**config.mk**
```make
export PLATFORM = asap7
export DESIGN_NAME = wb_c_uart
export DESIGN_NICKNAME = d
export VERILOG_FILES = /design/src/rtl/wb_c_uart.sv
export SDC_FILE = /design/constraint.sdc
export NUM_CORES = 1
export LEC_CHECK = 0
export ABC_AREA = 1
export BUFFER_PORTS_ARGS = -buffer_cell BUFx2_ASAP7_75t_R
export CAP_MARGIN = 15
export CORE_MARGIN = 1.2
export CORE_UTILIZATION = 60
export CORNER = BC
export DETAILED_ROUTE_END_ITERATION = 6
export PLACE_DENSITY = 0.81
export SYNTH_ARGS = -nofsm -noshare
export SYNTH_HDL_FRONTEND = slang
export SYNTH_SLANG_ARGS = --single-unit
```
**constraint.sdc**
```tcl
# times in ps, capacitances in fF
create_clock -name clk -period 280 [get_ports clk]
set_clock_uncertainty 5 [all_clocks]
set_input_delay 42 -clock clk [delete_from_list [all_inputs] [get_ports clk]]
set_output_delay 42 -clock clk [all_outputs]
set_load 5 [all_outputs]
```
**src/rtl/wb_c_uart.sv**
```systemverilog
// Wishbone character-bus UART: 8N1 console with TX/RX byte FIFOs, STATUS register and an
// RX-non-empty level interrupt.
module wb_c_uart #(
    parameter int unsigned CLK_DIV = 868,
    parameter int unsigned FIFO_AW = 4
) (
    input  logic        clk,
    input  logic        rst,
    input  logic        wb_c_stb_i,
    input  logic        wb_c_we_i,
    input  logic [31:0] wb_c_adr_i,
    input  logic [7:0]  wb_c_dat_i,
    output logic [7:0]  wb_c_dat_o,
    output logic        wb_c_ack_o,
    output logic        wb_c_err_o,
    output logic        wb_c_rty_o,
    input  logic        uart_rxd_i,
    output logic        uart_txd_o,
    output logic        irq_o
);

    localparam int unsigned Depth = 1 << FIFO_AW;
    localparam logic [15:0] BitLast = 16'(CLK_DIV - 1);
    localparam logic [15:0] HalfLast = 16'(CLK_DIV / 2 - 1);
    localparam logic [FIFO_AW:0] PtrOne = {{FIFO_AW{1'b0}}, 1'b1};

    localparam logic [1:0] StIdle  = 2'd0;
    localparam logic [1:0] StStart = 2'd1;
    localparam logic [1:0] StData  = 2'd2;
    localparam logic [1:0] StStop  = 2'd3;

    logic unused_bits;
    assign unused_bits = ^{wb_c_adr_i[31:3], wb_c_adr_i[1:0]};

    // ---------------------------------------------------------------- bus decode
    logic ack_q, ack_d;
    logic [7:0] dat_q, dat_d;
    logic sel_stat, wr_data, rd_data, clr_ovr;

    assign ack_d    = wb_c_stb_i & ~ack_q;
    assign sel_stat = wb_c_adr_i[2];
    assign wr_data  = ack_d & wb_c_we_i & ~sel_stat;
    assign rd_data  = ack_d & ~wb_c_we_i & ~sel_stat;
    assign clr_ovr  = ack_d & wb_c_we_i & sel_stat & wb_c_dat_i[2];

    // ---------------------------------------------------------------- FIFO storage
    logic [7:0] tx_mem_q [Depth];
    logic [7:0] rx_mem_q [Depth];
    logic [FIFO_AW:0] tx_wptr_q, tx_rptr_q, rx_wptr_q, rx_rptr_q;
    logic tx_full, tx_empty, rx_full, rx_empty;
    logic tx_push, tx_pop, rx_push, rx_pop;

    assign tx_empty = tx_wptr_q == tx_rptr_q;
    assign tx_full  = (tx_wptr_q[FIFO_AW] != tx_rptr_q[FIFO_AW]) &&
                      (tx_wptr_q[FIFO_AW-1:0] == tx_rptr_q[FIFO_AW-1:0]);
    assign rx_empty = rx_wptr_q == rx_rptr_q;
    assign rx_full  = (rx_wptr_q[FIFO_AW] != rx_rptr_q[FIFO_AW]) &&
                      (rx_wptr_q[FIFO_AW-1:0] == rx_rptr_q[FIFO_AW-1:0]);

    assign tx_push = wr_data & ~tx_full;
    assign rx_pop  = rd_data & ~rx_empty;

    // ---------------------------------------------------------------- TX engine
    logic [1:0]  tx_st_q, tx_st_d;
    logic [15:0] tx_cnt_q, tx_cnt_d;
    logic [7:0]  tx_sh_q, tx_sh_d;
    logic [2:0]  tx_bit_q, tx_bit_d;
    logic        txd_q, txd_d;
    logic        tx_load;

    // A new byte may start straight out of the last stop-bit cycle, so frames abut.
    assign tx_load = ~tx_empty & ((tx_st_q == StIdle) ||
                                  (tx_st_q == StStop && tx_cnt_q == 16'd0));
    assign tx_pop  = tx_load;

    always_comb begin
        tx_st_d  = tx_st_q;
        tx_cnt_d = tx_cnt_q;
        tx_sh_d  = tx_sh_q;
        tx_bit_d = tx_bit_q;
        txd_d    = txd_q;
        if (tx_st_q != StIdle && tx_cnt_q != 16'd0) begin
            tx_cnt_d = tx_cnt_q - 16'd1;
        end
        case (tx_st_q)
            StStart: begin
                if (tx_cnt_q == 16'd0) begin
                    tx_st_d  = StData;
                    tx_cnt_d = BitLast;
                    txd_d    = tx_sh_q[0];
                    tx_sh_d  = {1'b0, tx_sh_q[7:1]};
                    tx_bit_d = 3'd0;
                end
            end
            StData: begin
                if (tx_cnt_q == 16'd0) begin
                    tx_cnt_d = BitLast;
                    if (tx_bit_q == 3'd7) begin
                        tx_st_d = StStop;
                        txd_d   = 1'b1;
                    end else begin
                        txd_d    = tx_sh_q[0];
                        tx_sh_d  = {1'b0, tx_sh_q[7:1]};
                        tx_bit_d = tx_bit_q + 3'd1;
                    end
                end
            end
            StStop: begin
                if (tx_cnt_q == 16'd0) begin
                    tx_st_d = StIdle;
                end
            end
            default: ;
        endcase
        if (tx_load) begin
            tx_st_d  = StStart;
            tx_cnt_d = BitLast;
            tx_sh_d  = tx_mem_q[tx_rptr_q[FIFO_AW-1:0]];
            txd_d    = 1'b0;
        end
    end

    // ---------------------------------------------------------------- RX engine
    logic        rx_s1_q, rx_s2_q;
    logic [1:0]  rx_st_q, rx_st_d;
    logic [15:0] rx_cnt_q, rx_cnt_d;
    logic [7:0]  rx_sh_q, rx_sh_d;
    logic [2:0]  rx_bit_q, rx_bit_d;
    logic        rx_done;

    assign rx_done = (rx_st_q == StStop) && (rx_cnt_q == 16'd0) && rx_s2_q;
    assign rx_push = rx_done & ~rx_full;

    always_comb begin
        rx_st_d  = rx_st_q;
        rx_cnt_d = rx_cnt_q;
        rx_sh_d  = rx_sh_q;
        rx_bit_d = rx_bit_q;
        if (rx_st_q != StIdle && rx_cnt_q != 16'd0) begin
            rx_cnt_d = rx_cnt_q - 16'd1;
        end
        case (rx_st_q)
            StIdle: begin
                if (!rx_s2_q) begin
                    rx_st_d  = StStart;
                    rx_cnt_d = HalfLast;
                end
            end
            StStart: begin
                if (rx_cnt_q == 16'd0) begin
                    if (!rx_s2_q) begin
                        rx_st_d  = StData;
                        rx_cnt_d = BitLast;
                        rx_bit_d = 3'd0;
                    end else begin
                        rx_st_d = StIdle;
                    end
                end
            end
            StData: begin
                if (rx_cnt_q == 16'd0) begin
                    rx_sh_d  = {rx_s2_q, rx_sh_q[7:1]};
                    rx_cnt_d = BitLast;
                    if (rx_bit_q == 3'd7) begin
                        rx_st_d = StStop;
                    end else begin
                        rx_bit_d = rx_bit_q + 3'd1;
                    end
                end
            end
            default: begin
                if (rx_cnt_q == 16'd0) begin
                    rx_st_d = StIdle;
                end
            end
        endcase
    end

    // ---------------------------------------------------------------- status / read data
    logic ovr_q, ovr_d;
    logic irq_q, irq_d;
    logic tx_idle;
    logic [7:0] status;

    assign tx_idle = tx_empty & (tx_st_q == StIdle);
    assign status  = {4'b0000, tx_idle, ovr_q, tx_full, ~rx_empty};
    // A new overrun in the same cycle as a clear must stick.
    assign ovr_d   = (rx_done & rx_full) | (ovr_q & ~clr_ovr);
    assign irq_d   = ~rx_empty;

    always_comb begin
        dat_d = 8'h00;
        if (ack_d && !wb_c_we_i) begin
            if (sel_stat) begin
                dat_d = status;
            end else if (!rx_empty) begin
                dat_d = rx_mem_q[rx_rptr_q[FIFO_AW-1:0]];
            end
        end
    end

    always_ff @(posedge clk) begin
        if (tx_push) begin
            tx_mem_q[tx_wptr_q[FIFO_AW-1:0]] <= wb_c_dat_i;
        end
        if (rx_push) begin
            rx_mem_q[rx_wptr_q[FIFO_AW-1:0]] <= rx_sh_q;
        end
    end

    always_ff @(posedge clk) begin
        if (rst) begin
            ack_q     <= 1'b0;
            dat_q     <= 8'h00;
            tx_wptr_q <= '0;
            tx_rptr_q <= '0;
            rx_wptr_q <= '0;
            rx_rptr_q <= '0;
            tx_st_q   <= StIdle;
            tx_cnt_q  <= 16'd0;
            tx_sh_q   <= 8'h00;
            tx_bit_q  <= 3'd0;
            txd_q     <= 1'b1;
            rx_s1_q   <= 1'b1;
            rx_s2_q   <= 1'b1;
            rx_st_q   <= StIdle;
            rx_cnt_q  <= 16'd0;
            rx_sh_q   <= 8'h00;
            rx_bit_q  <= 3'd0;
            ovr_q     <= 1'b0;
            irq_q     <= 1'b0;
        end else begin
            ack_q     <= ack_d;
            dat_q     <= dat_d;
            if (tx_push) tx_wptr_q <= tx_wptr_q + PtrOne;
            if (tx_pop)  tx_rptr_q <= tx_rptr_q + PtrOne;
            if (rx_push) rx_wptr_q <= rx_wptr_q + PtrOne;
            if (rx_pop)  rx_rptr_q <= rx_rptr_q + PtrOne;
            tx_st_q   <= tx_st_d;
            tx_cnt_q  <= tx_cnt_d;
            tx_sh_q   <= tx_sh_d;
            tx_bit_q  <= tx_bit_d;
            txd_q     <= txd_d;
            rx_s1_q   <= uart_rxd_i;
            rx_s2_q   <= rx_s1_q;
            rx_st_q   <= rx_st_d;
            rx_cnt_q  <= rx_cnt_d;
            rx_sh_q   <= rx_sh_d;
            rx_bit_q  <= rx_bit_d;
            ovr_q     <= ovr_d;
            irq_q     <= irq_d;
        end
    end

    assign wb_c_ack_o = ack_q;
    assign wb_c_dat_o = dat_q;
    assign wb_c_err_o = 1'b0;
    assign wb_c_rty_o = 1'b0;
    assign uart_txd_o = txd_q;
    assign irq_o      = irq_q;

endmodule

```
Word level (Yosys, flattened, before mapping). Memories as Yosys holds them, arrays and structs flattened. A register that Yosys moved wholly into a read port is not among the register bits. Index checks and enable logic that the tools add are counted.

Register bits: 92. Word-level logic and storage cells: 174. Bits in writable memories: 256. Memories: 2. Output and inout port bits: 13.

Reduce and logical (&&, ||, !) cells: 36. Add/subtract/negate cells: 8. Multiplexer cells: 52. Bitwise logic cells: 24. Eq/ne operators: 30.

Memories: rx_mem_q (depth 16, width 8, read ports 1, clocked after Yosys merged registers in 1, wr ports 1, RTL line 48) `logic [7:0] rx_mem_q [Depth];`; tx_mem_q (depth 16, width 8, read ports 1, clocked after Yosys merged registers in 1, wr ports 1, RTL line 47) `logic [7:0] tx_mem_q [Depth];`.

Operators by type and width (number): $mux 16 (8); $pmux 16 s3 (1); $logic_not 16->1 (2); $mux 8 (4); $reduce_bool 16->1 (2); $sub 16x1->16 const B (2); $mux 4 (6); $mux 3 (7); $add 5x1->5 const B (4); $mux 2 (10); $ne 2x2->1 const B (10); $reduce_and 5->1 (4); $pmux 8 s2 (1); $and 1x1->1 (14); $ne 3x3->1 const B (4); $pmux 2 s3 (2); $pmux 3 s2 (2); $eq 5x5->1 (2); $mux 10 (1); $reduce_bool 2->1 (5); $mux 1 (9); $not 1->1 (9); $eq 2x2->1 const B (4); $eq 4x4->1 (2); other kinds (19) (35).

Depth between registers and ports, before layout. Gate-level depths: netlist of run 1.

Depth after elaboration: 8. Mapped depth: 12.

Worst setup path before layout of run 1. No wires, ideal clock.

Path type: flip-flop to flip-flop. From: register tx_rptr_q[0]. To: register tx_wptr_q[2]. Setup slack: 41.9 ps. Arrival time: 218.0 ps. Period minus slack after synthesis: 238.1 ps. Path buffers: 2. Data required time: 259.9 ps. Stages on the path, launching flop included: 10. Cell sequence: DFFHQNx1 > XOR2x2 > NOR2x1 > AND3x1 > NOR2x1 > AND2x2 > BUFx3 > BUFx2 > AOI21x1 > OA21x2.

Word-level cells in the longest chain between the ends: 4.

Ends and longest elaborated chain: start, declared (RTL line 49) `logic [FIFO_AW:0] tx_wptr_q, tx_rptr_q, rx_wptr_q, rx_rptr_q;`; start signal, assigned (RTL line 236) `if (tx_pop) tx_rptr_q <= tx_rptr_q + PtrOne;`; $eq 4x4->1 (RTL line 55) `(tx_wptr_q[FIFO_AW-1:0] == tx_rptr_q[FIFO_AW-1:0]);`; $logic_and 1x1->1 (RTL line 54) `assign tx_full = (tx_wptr_q[FIFO_AW] != tx_rptr_q[FIFO_AW]) &&`; $not 1->1 (RTL line 60) `assign tx_push = wr_data & ~tx_full;`; $and 1x1->1 (RTL line 60); end signal, assigned (RTL line 235) `if (tx_push) tx_wptr_q <= tx_wptr_q + PtrOne;`; end, declared (RTL line 49).

Every way passes these cells. A chain may end at the register's enable or synchronous reset.

Worst setup path after layout of run 1.
From: register tx_wptr_q[3]. To: memory tx_mem_q[2][0].

Word-level cells in the longest chain between the ends: 6.

Ends and longest elaborated chain: $eq 4x4->1 (RTL line 55); $logic_and 1x1->1 (RTL line 54); $not 1->1 (RTL line 60); $and 1x1->1 (RTL line 60); $mux 1 (RTL line 203) `if (tx_push) begin`; $mux 1 (implied by the code) (RTL line 204) `tx_mem_q[tx_wptr_q[FIFO_AW-1:0]] <= wb_c_dat_i;`; end, declared (RTL line 47).

Several ways; a longest one is shown, not always the timed one.

==> results of run 1 <==
-- sequential cells by signal (all words and copies together), names as in the netlist, 5 cells and up, named ones only --
register and count:
wb_c_dat_o 8, tx_sh_q 8, rx_sh_q 8, tx_cnt_q 16, tx_mem_q 128, tx_wptr_q 5
rx_cnt_q 16, rx_mem_q 128, tx_rptr_q 5, rx_wptr_q 5, rx_rptr_q 5
-- tightest hold or removal path, cell delays in order --
cell	delay, ps
BUFx2	10
BUFx2	22
NOR2x1	18
-- synthesized netlist by cell type (2+ instances only) --
cell / n
NAND2x1: 132
XNOR2x2: 7
AOI211x1: 9
AO21x1: 340
INVx3: 3
NAND3x1: 8
BUFx4f: 2
NOR2x1: 137
OAI21x1: 364
OR4x1: 7
DFFHQNx1: 356
NOR2x2: 3
OA211x2: 8
NAND2x2: 25
XOR2x2: 15
OA21x2: 99
INVx1: 234
AOI21x1: 77
AND3x1: 33
OR3x1: 6
OAI22x1: 2
BUFx2: 127
AND4x1: 30
NOR3x1: 10
AND2x2: 38
OR2x2: 5
BUFx3: 14
-- kinds of logic after synthesis --
logic type      count (synthesis)  synth area share [%]
compound gates                900                  35.6
simple gates                  438                  15.9
buf+inv                       381                  8.01
flops                         356                  39.2
xor+xnor                       22                  1.33
other cells                     1                0.0165
-- report_power, final --
group / switching (mW) / internal (mW) / total [mW]
Clock: 0.694 / 0.864 / 1.56
Sequential: 0.114 / 2.13 / 2.24
Combinational: 1.01 / 0.673 / 1.69
-- cells in the final DEF (no fill, tap or decap), types with 6 or more instances in the layout --
cell type and instances:
XOR2x2 15, OA211x2 8, AND2x2 38, INVx1 233, NAND2x2 25, OA21x2 99, OAI21x1 364, DFFHQNx1 355
BUFx8 38, AO21x1 340, NOR3x1 10, XNOR2x2 7, AOI21x1 77, OR3x1 6, NAND3x1 8, AOI211x1 9
BUFx3 48, BUFx4f 11, OR4x1 7, AND4x1 30, NOR2x1 137, BUFx2 51, NAND2x1 132, BUFx6f 14
AND3x1 33
-- stage by stage --
stage	cells	setup slack [ps]	power [mW]	area, um2	util, %
final	2280	11.4	5.48	278	63.8
after global placement	2196	15.3	3.96	267	61.2
after CTS	2279	14.1	5.49	278	63.7
after floorplan	2099	41.9	3.79	265	-
after global routing	2280	1.71	5.63	278	63.8
after detailed placement	2196	12.5	3.98	267	61.2
-- metal layers --
metal | global-route usage [%] | wire, um
M4 | 1.95 | 519
M3 | 23.6 | 2640
M7 | 0.0607 | 3
M2 | 26.3 | 1910
M5 | 2.49 | 136
M6 | 0 | 2
-- worst paths after layout --
kind | end | from | slack [ps]
max | tx_mem_q[2][0] | tx_wptr_q[3] | 11
min | irq_o | rst | 5
max reg2reg | tx_mem_q[2][0] | tx_wptr_q[3] | 11
min reg2reg | rx_s2_q | rx_s1_q | 28
-- cell type report --
cell class	count	area, um2	share of cell area (%)
multi-input combinational	1360	140	50.4
sequential	356	104	37.4
inverter	238	10.5	3.79
clock buffer	71	10.0	3.60
timing repair buffer	98	8.86	3.19
tap	154	4.49	1.62
tie	2	0.0875	0.0315
clock inverter	1	0.0729	0.0262
-- repair_timing --
action / CTS / global route
endpoints found under the hold margin: 12 / 1
endpoints found under the setup margin: 0 / 0
setup buffers: 0 / 0
hold buffers: 11 / 1
resized for setup: 0 / 0
==> metrics.yaml, run 1 <==
clock_tree:
  cts.sinks: 356
  clk_pin_slew_ps: 12
  numCtsBuffers: 42
  clkLatencyLatePin_ps: 76
  cts_buffer_depth: 3
  cts_max_level: 2
  tritoncts: "done"
  root_buffer: "BUFx4"
timing:
  slew_violations: 0
  tightestPinTransition_ps: 173
  relSlewSlack_pct: 45.8
  post-route-min-period_ps: 269
  setup_viol: 0
  tns_ps: 0
  max_clock_freq_mhz: 3720
  hold_violations: 0
  whs_ps: 5.07
  timing.final.crit_share_pct: 95.9
  rsz0062_at_grt: "false"
critical_path:
  cpMaxStageDelayCell: "DFFHQNx1"
  crit_chain: "XOR2x2 > NOR2x1 > AND3x1 > NOR2x1 > AND2x2 > NAND2x1 > NAND2x1 > OAI21x1"
  critPathMaxStageDelay_ps: 51
  required_ps: 337
  cp_max_fo: 15
  cp-start-kind: "register"
  path_depth: 8
  reg2reg_depth: 8
  path_delay_family: "simple AND/OR/NAND/NOR gates"
  cp.arrival_ps: 325
  end_kind: "register"
  path_buf_inv: 0
  critical_path_class: "reg2reg"
logic_synthesis:
  synth-main-ff-cell: "DFFHQNx1"
  async_reset_ff_share_pct: 0
  yosys.area.top_type_share_pct: 39.2
  synth_top_area_cell: "DFFHQNx1"
  syn-cell-area_um2: 265
  ys_ff_latch: 356
  ys_types: 34
  synth_cells: 2098
  netlist_top_cells_area: "DFFHQNx1, OAI21x1, AO21x1"
  yosysWarnings: 1
  postSynthAreaPerCell_um2: 0.126
  synth-seq-area-share_pct: 39.2
power_and_ir_drop:
  p_leak_nw: 184
  power_density_nw_per_um2: 19700
  vdd_drop_max_uv: 11800
final_layout:
  antenna_cells: 0
  drive_gt1_share_pct: 17.8
  nFillCells: 2196
  area_growth_syn_to_layout_pct: 4.83
  nets: 2143
routing:
  vias_per_cell: 7.89
  drt_iter0_markers: 356
  routed_wl_um: 5210
  avgRoutedWirePerCell_um: 2.29
  drt_drc_violations_left: 0
  antenna_left: 0
  drtPass1Iterations: 4
  via_count: 18000
global_route:
  grt_overflow: 0
  grt_pass1_vias: 16600
  grt_pass1_wl_um: 8270
  track_usage_pct: 11.2
  grt_max_degree: 75
placement:
  place_congestion: 0.589
  dp_hpwl_um: 3430
  io_buffers: 24
floorplanning:
  die_area_um2: 548
  die_w_um: 23.4
  io-pin-count: 58
  rows: 77
  core_um2: 436
  start_util_pct: 60.8
  die_h_um: 23.4
min_path:
  hold_depth: 3
  hold_path.class: "in2reg"
run:
  cap_violations: 0
run_status:
  status: "completed"
Power figures use the tool's default switching activity.
==> inputs of run 2 (changes only) <==
Settings changed: ABC_AREA 1 to unset, CORE_MARGIN 1.2 to unset.
==> run 2 against run 1 <==
Effect of this change:
- sequential share of layout area grew 2.0 points
- power shrank 13%
- core utilization decreased by 0.11 points
- count of clock-buffer cells in the layout grew 1
- via count decreased by 9.8%
- largest cell class unchanged
- fmax decreased by 0.40%
- setup slack got worse by 1.1 ps
- sequential power down 3%
==> metrics.yaml, run 2 <==
run_status:
  status: "completed"
power_and_ir_drop:
  power_mw: 4.77
  p_leak_nw: 192
  swShare_pct: 26.3
  p_seq_share_pct: 45.8
  combPwrFrac_pct: 19.7
  clkPwrFrac_pct: 34.6
  p_int_mw: 3.51
  power_density_nw_per_um2: 18100
  vdd_drop_max_uv: 6260
  p_sw_mw: 1.26
final_layout:
  layout_common_cells: "DFFHQNx1, NAND2x1, INVx1"
  multi_input_area_um2: 129
  area_growth_syn_to_layout_pct: 4.69
  antenna_cells: 0
  mostFrequentLayoutCell: "DFFHQNx1"
  seq_area_um2: 104
  drive_gt1_share_pct: 32.8
  nets: 1989
  nFillCells: 2007
logic_synthesis:
  yosys.area.top_type_share_pct: 41.2
  yosysMostFrequentCell: "DFFHQNx1"
  postSynthAreaPerCell_um2: 0.129
  ys_types: 39
  syn-cell-area_um2: 252
  netlist_top_cells_area: "DFFHQNx1, NAND2x1, OA21x2"
  synth_cells: 1949
  synth_commonest_cells: "DFFHQNx1, NAND2x1, INVx1"
  async_reset_ff_share_pct: 0
  synth-seq-area-share_pct: 41.2
  yosysWarnings: 1
  synth-main-ff-cell: "DFFHQNx1"
  ys_ff_latch: 356
  synth_top_area_cell: "DFFHQNx1"
floorplanning:
  rows: 75
  core_um2: 414
  start_util_pct: 60.8
  die_h_um: 22.5
  die_w_um: 22.5
  die_area_um2: 506
  io-pin-count: 58
clock_tree:
  cts_max_level: 2
  clkLatencyLatePin_ps: 77
  clk_pin_slew_ps: 13
  root_buffer: "BUFx4"
  numCtsBuffers: 41
  cts_buffer_depth: 3
  cts.sinks: 356
  tritoncts: "done"
  postCtsSetupRepairBufs: 0
timing:
  tns_ps: 0
  timing.final.crit_share_pct: 96.3
  relSlewSlack_pct: 50.0
  tightestPinTransition_ps: 160
  slew_violations: 0
  rsz0062_at_grt: "false"
  max_clock_freq_mhz: 3710
  post-route-min-period_ps: 270
  setup_viol: 0
  hold_violations: 0
min_path:
  hold_path.class: "in2reg"
  hold_depth: 3
  hold_path.startpoint: "wb_c_dat_i[6]"
  min_to: "tx_mem_q[13][6]"
global_route:
  grt_max_degree: 51
  grt_use_m2_pct: 23.8
  use_m4_pct: 2.09
  track_usage_pct: 10.9
  grt_pass1_wl_um: 7310
  grt_overflow: 0
  m3_usage_pct: 24.6
  busiest_layer: "M3"
  grt_pass1_vias: 15300
critical_path:
  cp-start-kind: "register"
  reg2reg_depth: 6
  r2r_slack_ps: 10
  r2r_start: "rx_cnt_q[9]"
  cp.arrival_ps: 324
  required_ps: 334
  critical_path_class: "reg2reg"
  critical_path.reg2reg.endpoint: "rx_mem_q[4][3]"
  end_kind: "register"
  cp_max_fo: 14
routing:
  drt_iter0_markers: 352
  via_count: 16200
  drt_drc_violations_left: 0
  vias_per_cell: 7.64
  avgRoutedWirePerCell_um: 2.15
  antenna_left: 0
  drtPass1Iterations: 4
  routed_wl_um: 4570
placement:
  dp_hpwl_um: 3070
  io_buffers: 24
  place_congestion: 0.570
run:
  cap_violations: 0
[run 2: changes by cell type after synthesis, moves of 14 or more]
cell and delta:
AND2x2 +65, AND3x1 +40, AND4x1 -14, AO21x1 -207
BUFx2 -18, INVx1 -61, NAND2x1 +129, NAND2x2 -24
NOR2x1 -19, OA211x2 +121, OA21x2 +57, OAI21x1 -355
OR3x1 +70, XNOR2x2 +27
[run 2: worst max-delay path by stage]
stage,startpoint,to,slack (ps),depth (start not counted)
global placement,rx_cnt_q[9],rx_mem_q[12][7],16,6
finish,rx_cnt_q[9],rx_mem_q[4][3],10,6
global route,rx_cnt_q[9],rx_mem_q[4][4],5,6
detailed placement,rx_cnt_q[9],rx_mem_q[12][7],13,6
CTS,rx_cnt_q[9],rx_mem_q[12][1],7,6
floorplan,rx_cnt_q[9],rx_mem_q[12][6],40,8
[run 2: final cells by class]
class | count | area share (%)
Tie cell | 2 | 0.0332
Clock buffer | 72 | 4.13
Inverter | 173 | 2.87
Sequential cell | 356 | 39.4
Timing Repair Buffer | 99 | 3.18
Multi-Input combinational cell | 1271 | 48.8
Tap cell | 150 | 1.66
[run 2: kinds of logic (layout without fill, tap and decap cells)]
logic type	after synthesis	count (layout)	share of synthesized area, %
AOI/OAI and AO/OA	514	514	21.8
DFF	356	356	41.2
xor gates and xnor gates	52	52	3.34
and+or+nand+nor	705	705	25.9
other	1	2	0.0174
buffers and inverters	321	344	7.73
[run 2: through the flow]
stage          setup WS (ps)  instances  instance area, um2  hold slack (ps)  utilization (%)
2_1_floorplan           39.8       1950                 252             25.4                -
3_3_place_gp            15.7       2032                 252             25.6             60.7
3_5_place_dp            12.8       2032                 252             25.6             60.7
4_1_cts                 7.35       2123                 264             1.84             63.7
5_1_grt                 4.57       2123                 264             1.75             63.7
6_report                10.4       2123                 264             6.90             63.7
[run 2: power by group through the flow]
| stage | logic, mW | clock network (mW) | registers (mW) |
|---|---|---|---|
| 6_report | 0.937 | 1.65 | 2.18 |
| 5_1_grt | 0.977 | 1.72 | 2.19 |
| 2_1_floorplan | 0.866 | 0 | 2.21 |
| 3_3_place_gp | 0.916 | 0 | 2.24 |
| 4_1_cts | 0.937 | 1.66 | 2.18 |
| 3_5_place_dp | 0.928 | 0 | 2.24 |
[run 2: worst max-delay path, cell delays in order, from the launching register on]
cell      delay [ps]
DFFHQNx1          48
AND4x2            40
NAND3x2           14
OR4x2             50
OR3x1             50
AND2x2            27
AOI21x1            9
[run 2: layer usage]
layer / share of wire [%] / routed length, um
M7: 0 / 0
M6: 0 / 0
M5: 2.3 / 103
M4: 7.6 / 349
M3: 53 / 2430
M2: 37 / 1690
[run 2: repair_timing]
item,4_1_cts,5_1_grt
endpoints found under the setup margin,0,5
hold buffers,19,0
hold endpoints to repair,143,0
gates resized for setup,0,1
==> inputs of run 3 (changes only) <==
Settings changed: BUFFER_PORTS_ARGS -buffer_cell BUFx2_ASAP7_75t_R to unset, DONT_BUFFER_PORTS set to 1, PLACE_DENSITY 0.81 to 0.8.
==> run 3 against run 2 <==
Effect of this change:
- hold slack lost 1.5 ps
- critical path depth is the same
- global-route usage decreased by 0.15 points
==> metrics.yaml, run 3 (synthesis results as in run 2) <==
power_and_ir_drop:
  p_int_mw: 3.36
  p_leak_nw: 190
  combPwrFrac_pct: 21.2
  power_density_nw_per_um2: 17500
  clkPwrFrac_pct: 31.8
  vdd_drop_max_uv: 6330
  p_sw_mw: 1.24
  swShare_pct: 27.0
  power_mw: 4.60
  p_seq_share_pct: 47.0
clock_tree:
  cts_buffer_depth: 3
  cts.sinks: 356
  tritoncts: "done"
  postCtsSetupRepairBufs: 0
  clk_pin_slew_ps: 11
  clkLatencyLatePin_ps: 73
  numCtsBuffers: 40
  root_buffer: "BUFx4"
  cts_max_level: 2
run:
  cap_violations: 0
floorplanning:
  core_um2: 414
  io-pin-count: 58
  die_h_um: 22.5
  rows: 75
  start_util_pct: 60.8
  die_w_um: 22.5
  die_area_um2: 506
timing:
  setup_ws_ps: 5.69
  hold_violations: 0
  post-route-min-period_ps: 274
  max_clock_freq_mhz: 3650
  slew_violations: 0
  rsz0062_at_grt: "false"
  whs_ps: 5.44
  tns_ps: 0
  tightestPinTransition_ps: 165
  timing.final.crit_share_pct: 98.0
  relSlewSlack_pct: 48.6
  setup_viol: 0
final_layout:
  antenna_cells: 0
  fin_area_um2: 262
  area_growth_syn_to_layout_pct: 3.94
  drive_gt1_share_pct: 32.3
  nets: 1979
  mostFrequentLayoutCell: "DFFHQNx1"
  layout_common_cells: "DFFHQNx1, NAND2x1, INVx1"
  finalNonFillerCells: 2108
  fin_util_pct: 63.2
routing:
  via_count: 16300
  drt_iter0_markers: 386
  antenna_left: 0
  avgRoutedWirePerCell_um: 2.15
  wl_m4_um: 327
  drt_drc_violations_left: 0
  m2_length_um: 1700
  wl_m3_um: 2410
  drtPass1Iterations: 3
  routed_wl_um: 4520
  vias_per_cell: 7.71
placement:
  io_buffers: 0
  dp_hpwl_um: 3000
  placedCellCount: 2003
  place_congestion: 0.562
  place_ws_ps: 13.9
  dpl_cell_area_um2: 250
run_status:
  status: "completed"
global_route:
  grt_pass1_vias: 14800
  grt_max_degree: 77
  track_usage_pct: 10.7
  grt_overflow: 0
  grt_pass1_wl_um: 7230
critical_path:
  crit_start: "rx_cnt_q[11]"
  end_kind: "register"
  critical_path_class: "reg2reg"
  r2r_start: "rx_cnt_q[11]"
  required_ps: 332
  cp_max_fo: 14
  cp-start-kind: "register"
  r2r_slack_ps: 6
  critical_path.endpoint: "rx_mem_q[12][5]"
  critical_path.reg2reg.endpoint: "rx_mem_q[12][5]"
  reg2reg_depth: 6
  cp.arrival_ps: 327
min_path:
  hold_path.class: "in2reg"
  hold_path.startpoint: "rst"
-- run 3: worst min-delay path by stage --
stage,end,cells past startpoint
floorplan,rx_s2_q,1
global placement,rx_s2_q,1
detailed placement,rx_s2_q,1
CTS,rx_bit_q[1],3
global route,wb_c_dat_o[0],4
finish,rx_bit_q[1],3
-- run 3: area by class of cell --
cell class	count	area [um2]
repair buffers	90	8.12
multi-input cells	1271	129
clock buffers	66	9.27
flip-flops and latches	356	104
well taps	150	4.37
tie cells	2	0.0875
inverters	173	7.57
fillers	2024	153
-- run 3: power groups by stage --
stage               logic (mW)  registers [mW]  clock network, mW
global route              1.01            2.17               1.53
CTS                      0.967            2.16               1.46
global placement         0.919            2.22                  0
detailed placement       0.928            2.22                  0
finish                   0.973            2.16               1.46
floorplan                0.866            2.21                  0
-- run 3: routing by layer --
| layer | vias up | GRT usage [%] | part of all wire [%] |
|---|---|---|---|
| M3 | 715 | 24.0 | 53 |
| M5 | 0 | 1.83 | 1.9 |
| M6 | 0 | 0 | 0 |
| M7 | - | 0 | 0 |
| M4 | 86 | 1.66 | 7.2 |
| M1 | 6464 | - | - |
| M2 | 8985 | 24.2 | 38 |
-- run 3: timing repair --
item / in CTS / in global routing
hold buffers: 39 / 0
gates resized for setup: 0 / 0
hold endpoints to repair: 165 / 0
-- run 3: critical path: stages (launching register included) --
cell	delay, ps
DFFHQNx1	46
AND4x2	39
NAND3x2	14
OR4x2	50
OR4x1	62
AND2x4	26
AOI21x1	8
